### src/rtl/otter_pkg.sv
// ----------------------------------------------------------------------------
// otter_pkg
// Shared types and constants for the OTTER multicycle control unit.
//   opcode_t    : the ten RV32 base opcodes the control unit recognises
//   cu_state_t  : control FSM states
//   cu_en_t     : bundle of every enable/strobe the control unit drives
//   FUNC3_*     : func3 values that split the SYSTEM opcode
// ----------------------------------------------------------------------------
package otter_pkg;

  // Width of the init-cycle counter; wide enough for INIT_CYCLES up to 15
  localparam int INIT_CNT_W = 4;

  typedef enum logic [6:0] {
    OPC_LUI    = 7'b0110111,
    OPC_AUIPC  = 7'b0010111,
    OPC_JAL    = 7'b1101111,
    OPC_JALR   = 7'b1100111,
    OPC_OP_IMM = 7'b0010011,
    OPC_OP     = 7'b0110011,
    OPC_BRANCH = 7'b1100011,
    OPC_STORE  = 7'b0100011,
    OPC_LOAD   = 7'b0000011,
    OPC_SYSTEM = 7'b1110011
  } opcode_t;

  typedef enum logic [2:0] {
    ST_INIT  = 3'd0,
    ST_FETCH = 3'd1,
    ST_EXEC  = 3'd2,
    ST_WB    = 3'd3,
    ST_INTR  = 3'd4
  } cu_state_t;

  // SYSTEM opcode sub-decodes: csrrw and the privileged group (mret)
  localparam logic [2:0] FUNC3_CSRRW = 3'b001;
  localparam logic [2:0] FUNC3_PRIV  = 3'b000;

  typedef struct packed {
    logic pcLd;
    logic regWe;
    logic memWe2;
    logic memRden1;
    logic memRden2;
    logic csrWe;
    logic intTaken;
    logic mretExec;
    logic rstOut;
    logic illegal;
  } cu_en_t;

endpackage

### src/rtl/otter_cu_dcdr_en.sv
// ----------------------------------------------------------------------------
// otter_cu_dcdr_en
// Purely combinational enable decoder for the OTTER control unit. Given the
// current FSM state and the fetched instruction's opcode/func3 it produces
// the full enable vector for that cycle.
// Ports:
//   i_state  : current control FSM state
//   i_opcode : instruction bits [6:0]
//   i_func3  : instruction bits [14:12]
//   o_en     : enable vector (PC load, RF/mem/CSR writes, reads, strobes)
// ----------------------------------------------------------------------------
module otter_cu_dcdr_en
  import otter_pkg::*;
(
  input  cu_state_t  i_state,
  input  logic [6:0] i_opcode,
  input  logic [2:0] i_func3,
  output cu_en_t     o_en
);

  // Every enable defaults low so each state only names what it turns on.
  // In EXEC the PC advances for everything except a load, which finishes
  // its retirement in WB once the data memory has returned the value.
  always_comb begin
    o_en = '0;
    unique case (i_state)
      ST_INIT: begin
        o_en.rstOut = 1'b1;
      end
      ST_FETCH: begin
        o_en.memRden1 = 1'b1;
      end
      ST_EXEC: begin
        o_en.pcLd = 1'b1;
        case (i_opcode)
          OPC_LUI, OPC_AUIPC, OPC_JAL, OPC_JALR, OPC_OP_IMM, OPC_OP: begin
            o_en.regWe = 1'b1;
          end
          OPC_BRANCH: begin
          end
          OPC_STORE: begin
            o_en.memWe2 = 1'b1;
          end
          OPC_LOAD: begin
            o_en.memRden2 = 1'b1;
            o_en.pcLd     = 1'b0;
          end
          OPC_SYSTEM: begin
            if (i_func3 == FUNC3_CSRRW) begin
              o_en.csrWe = 1'b1;
              o_en.regWe = 1'b1;
            end else if (i_func3 == FUNC3_PRIV) begin
              o_en.mretExec = 1'b1;
            end else begin
              o_en.illegal = 1'b1;
            end
          end
          default: begin
            o_en.illegal = 1'b1;
          end
        endcase
      end
      ST_WB: begin
        o_en.regWe = 1'b1;
        o_en.pcLd  = 1'b1;
      end
      ST_INTR: begin
        o_en.intTaken = 1'b1;
        o_en.pcLd     = 1'b1;
      end
      default: begin
      end
    endcase
  end

endmodule

### src/rtl/otter_cu_fsm.sv
// ----------------------------------------------------------------------------
// otter_cu_fsm
// Multicycle control state machine for the OTTER core. Sequences init,
// fetch, execute, load writeback and interrupt entry, and latches a
// level-sensitive external interrupt until it is serviced.
// Ports:
//   CLK        : system clock, rising edge
//   RST_N      : synchronous active-low reset
//   OPCODE     : instruction bits [6:0]
//   FUNC3      : instruction bits [14:12]
//   INTR       : external interrupt request (level)
//   MIE        : machine interrupt enable from the CSR file
//   PC_LD      : PC load enable (one pulse per retired instruction)
//   REG_WE     : register-file write enable
//   MEM_WE2    : data memory write enable
//   MEM_RDEN1  : instruction memory read enable
//   MEM_RDEN2  : data memory read enable
//   CSR_WE     : CSR write enable
//   INT_TAKEN  : interrupt entry pulse
//   MRET_EXEC  : mret executing
//   RST_OUT    : reset to PC and register file
//   ILLEGAL    : unrecognised-instruction pulse
// ----------------------------------------------------------------------------
module otter_cu_fsm
  import otter_pkg::*;
#(
  parameter int OPC_W       = 7,
  parameter int INIT_CYCLES = 1
) (
  input  logic             CLK,
  input  logic             RST_N,
  input  logic [OPC_W-1:0] OPCODE,
  input  logic [2:0]       FUNC3,
  input  logic             INTR,
  input  logic             MIE,
  output logic             PC_LD,
  output logic             REG_WE,
  output logic             MEM_WE2,
  output logic             MEM_RDEN1,
  output logic             MEM_RDEN2,
  output logic             CSR_WE,
  output logic             INT_TAKEN,
  output logic             MRET_EXEC,
  output logic             RST_OUT,
  output logic             ILLEGAL
);

  localparam logic [INIT_CNT_W-1:0] INIT_LAST = INIT_CNT_W'(INIT_CYCLES - 1);

  cu_state_t             r_state;
  cu_state_t             w_nextState;
  logic [INIT_CNT_W-1:0] r_initCnt;
  logic [INIT_CNT_W-1:0] w_nextInitCnt;
  logic                  r_intPend;
  logic                  w_nextIntPend;
  cu_en_t                w_en;
  cu_en_t                w_out;

  otter_cu_dcdr_en u_dcdr (
    .i_state  (r_state),
    .i_opcode (OPCODE),
    .i_func3  (FUNC3),
    .o_en     (w_en)
  );

  // State, init counter and pending-interrupt latch all return to their
  // power-on values on any edge where reset is held low, from any state.
  always_ff @(posedge CLK) begin
    if (!RST_N) begin
      r_state   <= ST_INIT;
      r_initCnt <= '0;
      r_intPend <= 1'b0;
    end else begin
      r_state   <= w_nextState;
      r_initCnt <= w_nextInitCnt;
      r_intPend <= w_nextIntPend;
    end
  end

  // Next-state logic. The pending latch is cleared on the edge that leaves
  // ST_INTR and ignores requests while in it, so a request held high across
  // entry is not serviced twice for the same assertion window. Interrupts are
  // only considered at instruction boundaries, which keeps a load's EXEC and
  // WB back to back and lets an mret finish before the trap is entered.
  always_comb begin
    w_nextState   = r_state;
    w_nextInitCnt = r_initCnt;
    w_nextIntPend = r_intPend;

    if (r_state == ST_INTR) begin
      w_nextIntPend = 1'b0;
    end else if (INTR && MIE) begin
      w_nextIntPend = 1'b1;
    end

    unique case (r_state)
      ST_INIT: begin
        if (r_initCnt == INIT_LAST) begin
          w_nextState   = ST_FETCH;
          w_nextInitCnt = '0;
        end else begin
          w_nextInitCnt = r_initCnt + 1'b1;
        end
      end
      ST_FETCH: begin
        w_nextState = ST_EXEC;
      end
      ST_EXEC: begin
        if (w_en.memRden2) begin
          w_nextState = ST_WB;
        end else begin
          w_nextState = r_intPend ? ST_INTR : ST_FETCH;
        end
      end
      ST_WB: begin
        w_nextState = r_intPend ? ST_INTR : ST_FETCH;
      end
      ST_INTR: begin
        w_nextState = ST_FETCH;
      end
      default: begin
        w_nextState = ST_INIT;
      end
    endcase
  end

  // Reset overrides the decoder combinationally so that no write strobe can
  // escape in the very cycle reset is asserted, whatever state we were in.
  always_comb begin
    w_out = w_en;
    if (!RST_N) begin
      w_out        = '0;
      w_out.rstOut = 1'b1;
    end
  end

  assign PC_LD     = w_out.pcLd;
  assign REG_WE    = w_out.regWe;
  assign MEM_WE2   = w_out.memWe2;
  assign MEM_RDEN1 = w_out.memRden1;
  assign MEM_RDEN2 = w_out.memRden2;
  assign CSR_WE    = w_out.csrWe;
  assign INT_TAKEN = w_out.intTaken;
  assign MRET_EXEC = w_out.mretExec;
  assign RST_OUT   = w_out.rstOut;
  assign ILLEGAL   = w_out.illegal;

endmodule

### config.mk
export PLATFORM = asap7
export DESIGN_NAME = otter_cu_fsm
export DESIGN_NICKNAME = d
export VERILOG_FILES = /design/src/rtl/otter_pkg.sv /design/src/rtl/otter_cu_dcdr_en.sv /design/src/rtl/otter_cu_fsm.sv
export SDC_FILE = /design/constraint.sdc
export NUM_CORES = 1
export LEC_CHECK = 0
export ABC_AREA = 0
export BUFFER_PORTS_ARGS = -buffer_cell BUFx2_ASAP7_75t_R
export CAP_MARGIN = 20
export CORE_MARGIN = 1.2
export CORE_UTILIZATION = 30
export CORNER = WC
export CTS_CLUSTER_SIZE = 8
export DETAILED_ROUTE_END_ITERATION = 8
export GPL_TIMING_DRIVEN = 0
export PLACE_DENSITY = 0.57
export SETUP_SLACK_MARGIN = 5.0
export SYNTH_ARGS = -nofsm -noshare
export SYNTH_HDL_FRONTEND = slang
export SYNTH_SLANG_ARGS = --single-unit
### constraint.sdc
# times in ps, capacitances in fF
create_clock -name CLK -period 410 [get_ports CLK]
set_clock_uncertainty 10 [all_clocks]
set_input_delay 61.5 -clock CLK [delete_from_list [all_inputs] [get_ports CLK]]
set_output_delay 61.5 -clock CLK [all_outputs]
set_load 1 [all_outputs]
==> run_results.csv, run 1 <==
group,metric,value,unit
yosys,syn-cell-area,8.14,sq um
detailed_routing,routed_wl,176,um
yosys,synth_compound_area_share,16.3,%
yosys,yosys.area.top_type,"DFFHQNx1",
pwr,p_comb_share,29.5,%
placed_design,gp_congestion,0.455,
die,core_area,24.9,sq um
yosys,ys_types,22,
die,rows,18,
sta,max_freq,2550,MHz
detailed_routing,drt_iter0_drc,0,
clocking,cts_buffer_depth,2,
sta,fin_tns_setup,0,ps
pwr,power.density,3990,nW/um^2
finish,final_common_cell,"BUFx2",
detailed_routing,drtPass1Iterations,1,
critical_path,end_kind,"output port",
sta,holdWs,42.8,ps
clocking,clk-insertion-delay-late,55,ps
clocking,clk_pin_slew_worst_paths,24,ps
grt,grt_first_pass_wirelength,295,um
grt,grt-ovfl-total,0,
grt,grt_use_total,3.93,%
critical_path,cp_cell_sequence,"BUFx2 > AND3x1 > AND5x1 > AND2x2 > OR3x1 > AND2x2 > BUFx2",
finish,nets,116,
die,die_w,7.61,um
yosys,avgSynthCellArea,0.111,sq um
pwr,ir_drop,1340,uV
grt,grt_max_degree,11,
critical_path,required,339,ps
pwr,pwr-share-seq,44.2,%
placed_design,dp_cells,131,
hold_path,hp-class,"in -> reg",
sta,min_period,392,ps
yosys,syn_nets,87,
detailed_routing,routedWlPerCell,1.29,um
die,die_y,7.61,um
finish,num_antenna_cells,0,
yosys,ys_ff_latch,8,
die,initial_core_util,32.6,%
detailed_routing,ant_nets,0,
clocking,cts_tree,"built",
finish,final_util,45.3,%
critical_path,crit_type,"in -> out",
flow_run,cap_violations,0,
detailed_routing,via_per_inst,5.38,
critical_path,critPathMaxFanout,5,
placed_design,dpl.hpwl,142,um
finish,fin_area,11.3,sq um
yosys,synthAdderAreaFrac,0,%
yosys,synth_comb_area_leader,"simple AND/OR/NAND/NOR gates",
sta,slew-limit-headroom,72.6,%
clocking,numCtsBuffers,3,
die,dieArea,57.9,sq um
critical_path,cp.arrival,321,ps
sta,finalCritPeriodShare,95.7,%
pwr,p_switching,0.0130,mW
detailed_routing,vias,731,
critical_path,start_kind,"primary input",
critical_path,cpPeakStageDelay,72,ps
pwr,p_clk_share,26.3,%
yosys,yosysSeqAreaShare,28.7,%
yosys,synth_area_leaders,"DFFHQNx1 29%, AND3x1 13%, AO21x1 6.5%, INVx1 6.5%, AND4x1 5.0%",
clocking,cts.sinks,8,
yosys,synth_top_area_share,28.7,%
yosys,synth-simple-area-share,43.9,%
sta,setup_viol,0,
critical_path,path_buf_inv,2,
pwr,swShare,28.9,%
yosys,netlist_instances,73,
grt,grt_pass1_vias,731,
yosys,synth_xor_area_share,1.97,%
sta,worst_pin_slew,87.7,ps
sta,slew_violations,0,
critical_path,cp_slowest_cell,"AND5x1",
pwr,p_int,0.0319,mW
pwr,p_leak,148,nW
placed_design,io_buffers,22,
finish,mostFrequentLayoutCells,"28 x BUFx2, 12 x INVx1, 11 x AND3x1",
yosys,yosys_warnings,1,
finish,drive_gt1_share,46.0,%
finish,fin_cells,136,
critical_path,cpLargestDelayFamily,"simple AND/OR/NAND/NOR gates",
outcome,status,"complete, no violations",
sta,rsz0062_at_grt,"no",
clocking,postCtsHoldBufs,0,
detailed_routing,drc,0,
clocking,cts-root-buf,"BUFx2",
finish,syn2layout_area_growth,38.9,%
clocking,htree_levels,1,
sta,hold_viol,0,
placed_design,placed_area,10.8,sq um
die,pin_count,24,
[worst paths after layout]
check / start / to / slack, ps / depth (start not counted)
max: OPCODE[5] / REG_WE / 18 / 7
min: RST_N / r_initCnt[2] / 43 / 2
max reg2reg: r_state[1] / r_initCnt[3] / 52 / 6
min reg2reg: r_intPend / r_state[2] / 85 / 2
[registers in the layout, indices dropped and copies added (netlist names)]
signal     cells
r_initCnt      4
r_state        3
r_intPend      1
[logic make-up (layout without fill, tap and decap cells)]
family                 after synthesis  count (layout)
flip-flops                           8               8
AND/OR/NAND/NOR                     36              36
XOR/XNOR                             1               1
buffers and inverters               15              42
AO/OA/AOI/OAI                       13              13
[timing repair]
item / in CTS / in global routing
pin swaps: 0 / 0
resized for setup: 2 / 1
endpoints found under the setup margin: 5 / 1
setup buffers: 1 / 1
endpoints found under the hold margin: 0 / 0
[cells in the mapped netlist]
cell and instances:
AND3x1 12, NOR2x2 1, AND2x2 4, AO21x1 6
OR4x1 1, AND5x1 2, BUFx2 3, AOI21x1 1
OAI22x1 1, NOR2x1 1, AND2x6 1, NAND2x1 3
OR3x1 3, DFFHQNx1 8, AND4x1 4, NAND2x2 1
OAI21x1 1, OA21x2 3, INVx1 12, XOR2x2 1
AND4x2 3, OA211x2 1
[per-stage QoR]
stage	setup WS [ps]	power, mW
floorplan	57.2	0.0291
global placement	17.4	0.0330
detailed placement	17.2	0.0331
CTS	4.64	0.0450
global route	5.11	0.0470
finish	17.8	0.0451
[cell type report]
class	count	area [sq um]
tap	36	1.05
clock buffer	3	0.219
timing repair buffer	24	1.76
multi-input combinational	50	5.18
fill	172	13.6
buffer	3	0.233
inverter	12	0.525
sequential	8	2.33
[worst register-to-register path, stage by stage, from the launching register on]
cell and delay (ps):
DFFHQNx1 87, BUFx3 34, AND2x6 37, NAND2x2 22, OR4x1 68, XOR2x2 54, AND2x2 28
[per-layer routing]
metal | global-route usage [%] | wire (um) | up-vias | part of all wire [%]
M7 | 0 | 0 | - | 0
M6 | 0 | 0 | 0 | 0
M1 | - | - | 310 | -
M3 | 7.18 | 77 | 39 | 44
M5 | 1.90 | 3 | 0 | 1.7
M4 | 1.78 | 19 | 7 | 11
M2 | 8.49 | 75 | 375 | 43
[power groups by stage]
stage	clock network [mW]	registers (mW)	logic (mW)
2_1_floorplan	0	0.0207	0.00847
3_3_place_gp	0	0.0208	0.0122
3_5_place_dp	0	0.0208	0.0123
4_1_cts	0.0119	0.0199	0.0131
5_1_grt	0.0130	0.0199	0.0141
6_report	0.0118	0.0199	0.0133
Power figures use the tool's default switching activity.
==> inputs of run 2 (changes only) <==
CELL_PAD_IN_SITES_DETAIL_PLACEMENT = 2   (was default)
CELL_PAD_IN_SITES_GLOBAL_PLACEMENT = 2   (was default)
CORE_UTILIZATION = 28   (was 30)
PLACE_DENSITY = 0.81   (was 0.57)
==> run 2 against run 1 <==
Net effect: count of clock-buffer cells in the layout unchanged; non-clock buffer count unchanged; sequential share of layout area decreased by 0.080 points; sequential cell count unchanged; critical endpoint unchanged; largest power group unchanged; highest routed layer unchanged.
==> run_results.csv, run 2 (synthesis gave the netlist of run 1 again) <==
group,metric,value,unit
critical_path,cp_slowest_cell,"AND5x1",
detailed_routing,routed_wl,190,um
finish,fin_cells,138,
sta,slew-limit-headroom,72.0,%
die,rows,19,
finish,final_util,41.4,%
grt,grt_pass1_vias,759,
hold_path,holdPathStages,2,
clocking,clk-insertion-delay-late,55,ps
clocking,numCtsBuffers,3,
placed_design,io_buffers,22,
placed_design,placed_area,10.8,sq um
hold_path,hp-class,"in -> reg",
sta,max_freq,2540,MHz
clocking,cts-root-buf,"BUFx2",
detailed_routing,drtPass1Iterations,2,
sta,holdWs,44.1,ps
flow_run,cap_violations,0,
pwr,power.density,4010,nW/um^2
clocking,cts.sinks,8,
finish,fillerInstances,206,
clocking,cts_tree,"built",
hold_path,hp-start,"RST_N",
detailed_routing,wl_m4,9,um
hold_path,hold_path_end,"r_initCnt[2]",
grt,grt_use_total,4.18,%
clocking,postCtsHoldBufs,0,
sta,min_period,394,ps
sta,finalCritPeriodShare,96.0,%
critical_path,rr_startpoint,"r_state[0]",
critical_path,start_kind,"primary input",
finish,top_register,"r_initCnt",
sta,fin_tns_setup,0,ps
clocking,clk_pin_slew_worst_paths,24,ps
finish,num_antenna_cells,0,
placed_design,gp_congestion,0.466,
finish,final_common_cell,"BUFx2",
finish,largest_reg_flops,4,
critical_path,cp_cell_sequence,"BUFx2 > AND3x1 > AND5x1 > AND2x2 > OR3x1 > AND2x2 > BUFx2",
detailed_routing,wl_m3,86,um
critical_path,end_kind,"output port",
sta,worst_pin_slew,89.5,ps
pwr,p_leak,147,nW
critical_path,r2r_end,"r_initCnt[3]",
clocking,htree_levels,1,
die,core_area,27.4,sq um
grt,grt-ovfl-total,0,
die,dieArea,60.7,sq um
sta,setup_viol,0,
sta,rsz0062_at_grt,"yes",
finish,mostFrequentLayoutCells,"29 x BUFx2, 12 x INVx1, 11 x AND3x1",
finish,fin_area,11.3,sq um
placed_design,pre_cts_slack,13.4,ps
detailed_routing,drt_iter0_drc,20,
critical_path,path_buf_inv,2,
outcome,status,"complete, no violations",
finish,drive_gt1_share,46.0,%
critical_path,cp.arrival,322,ps
detailed_routing,ant_nets,0,
detailed_routing,routedWlPerCell,1.38,um
detailed_routing,drc,0,
critical_path,critPathMaxFanout,5,
die,initial_core_util,29.7,%
finish,top_regs,"r_initCnt (4), r_state (3), r_intPend (1)",
critical_path,required,339,ps
critical_path,r2r_slack,66,ps
critical_path,r2r_cells,5,
detailed_routing,vias,734,
grt,grt_first_pass_wirelength,327,um
pwr,ir_drop,1330,uV
die,die_w,7.79,um
critical_path,cpLargestDelayFamily,"simple AND/OR/NAND/NOR gates",
placed_design,dpl.hpwl,160,um
sta,hold_viol,0,
placed_design,dp_cells,133,
critical_path,crit_type,"in -> out",
finish,syn2layout_area_growth,39.4,%
detailed_routing,wirelength_m2,77,um
die,pin_count,24,
pwr,power,0.0454,mW
sta,slew_violations,0,
finish,nets,116,
die,die_y,7.79,um
detailed_routing,via_per_inst,5.32,
grt,grt_max_degree,11,
critical_path,cpPeakStageDelay,72,ps
clocking,cts_buffer_depth,2,
sta,setup_ws,16.3,ps
[run 2: timing repair]
item,in CTS,in global routing
setup buffers,1,1
gates resized for setup,2,1
endpoints found under the setup margin,5,2
[run 2: report_power, final]
part,total (mW),switching (mW),internal [mW]
sequential,0.0199,0.000649,0.0192
combinational,0.0135,0.00649,0.00686
clock,0.0121,0.00623,0.00582
[run 2: final cells by class]
cell class / count / area (sq um) / share of cell area [%]
Clock buffer: 3 / 0.219 / 1.93
Sequential cell: 8 / 2.33 / 20.6
Inverter: 12 / 0.525 / 4.63
Buffer: 3 / 0.233 / 2.06
Multi-Input combinational cell: 50 / 5.18 / 45.6
Tap cell: 38 / 1.11 / 9.77
Timing Repair Buffer: 24 / 1.75 / 15.4
[run 2: per-layer routing]
layer / GRT usage, % / vias up / part of all wire (%)
M6: 0 / 0 / 0
M4: 1.32 / 17 / 4.7
M2: 8.81 / 373 / 41
M3: 7.91 / 34 / 45
M5: 2.49 / 0 / 8.4
M7: 0 / - / 0
M1: - / 310 / -
[run 2: worst register-to-register path, stage delays in order, from the launching register on]
cell and delay [ps]:
DFFHQNx1 96, AND2x6 48, NAND2x2 23, OR4x1 69, XOR2x2 54, AND2x2 28
[run 2: how the worst max path moves through the flow]
stage                           from            to  slack, ps  cells past startpoint
after floorplan           r_state[0]  r_initCnt[3]         57                      5
after detailed placement   OPCODE[5]        REG_WE         13                      7
final                      OPCODE[5]        REG_WE         16                      7
after CTS                 r_state[2]       MEM_WE2          2                      4
after global placement     OPCODE[5]        REG_WE         15                      7
after global routing      r_state[1]       MEM_WE2          4                      4
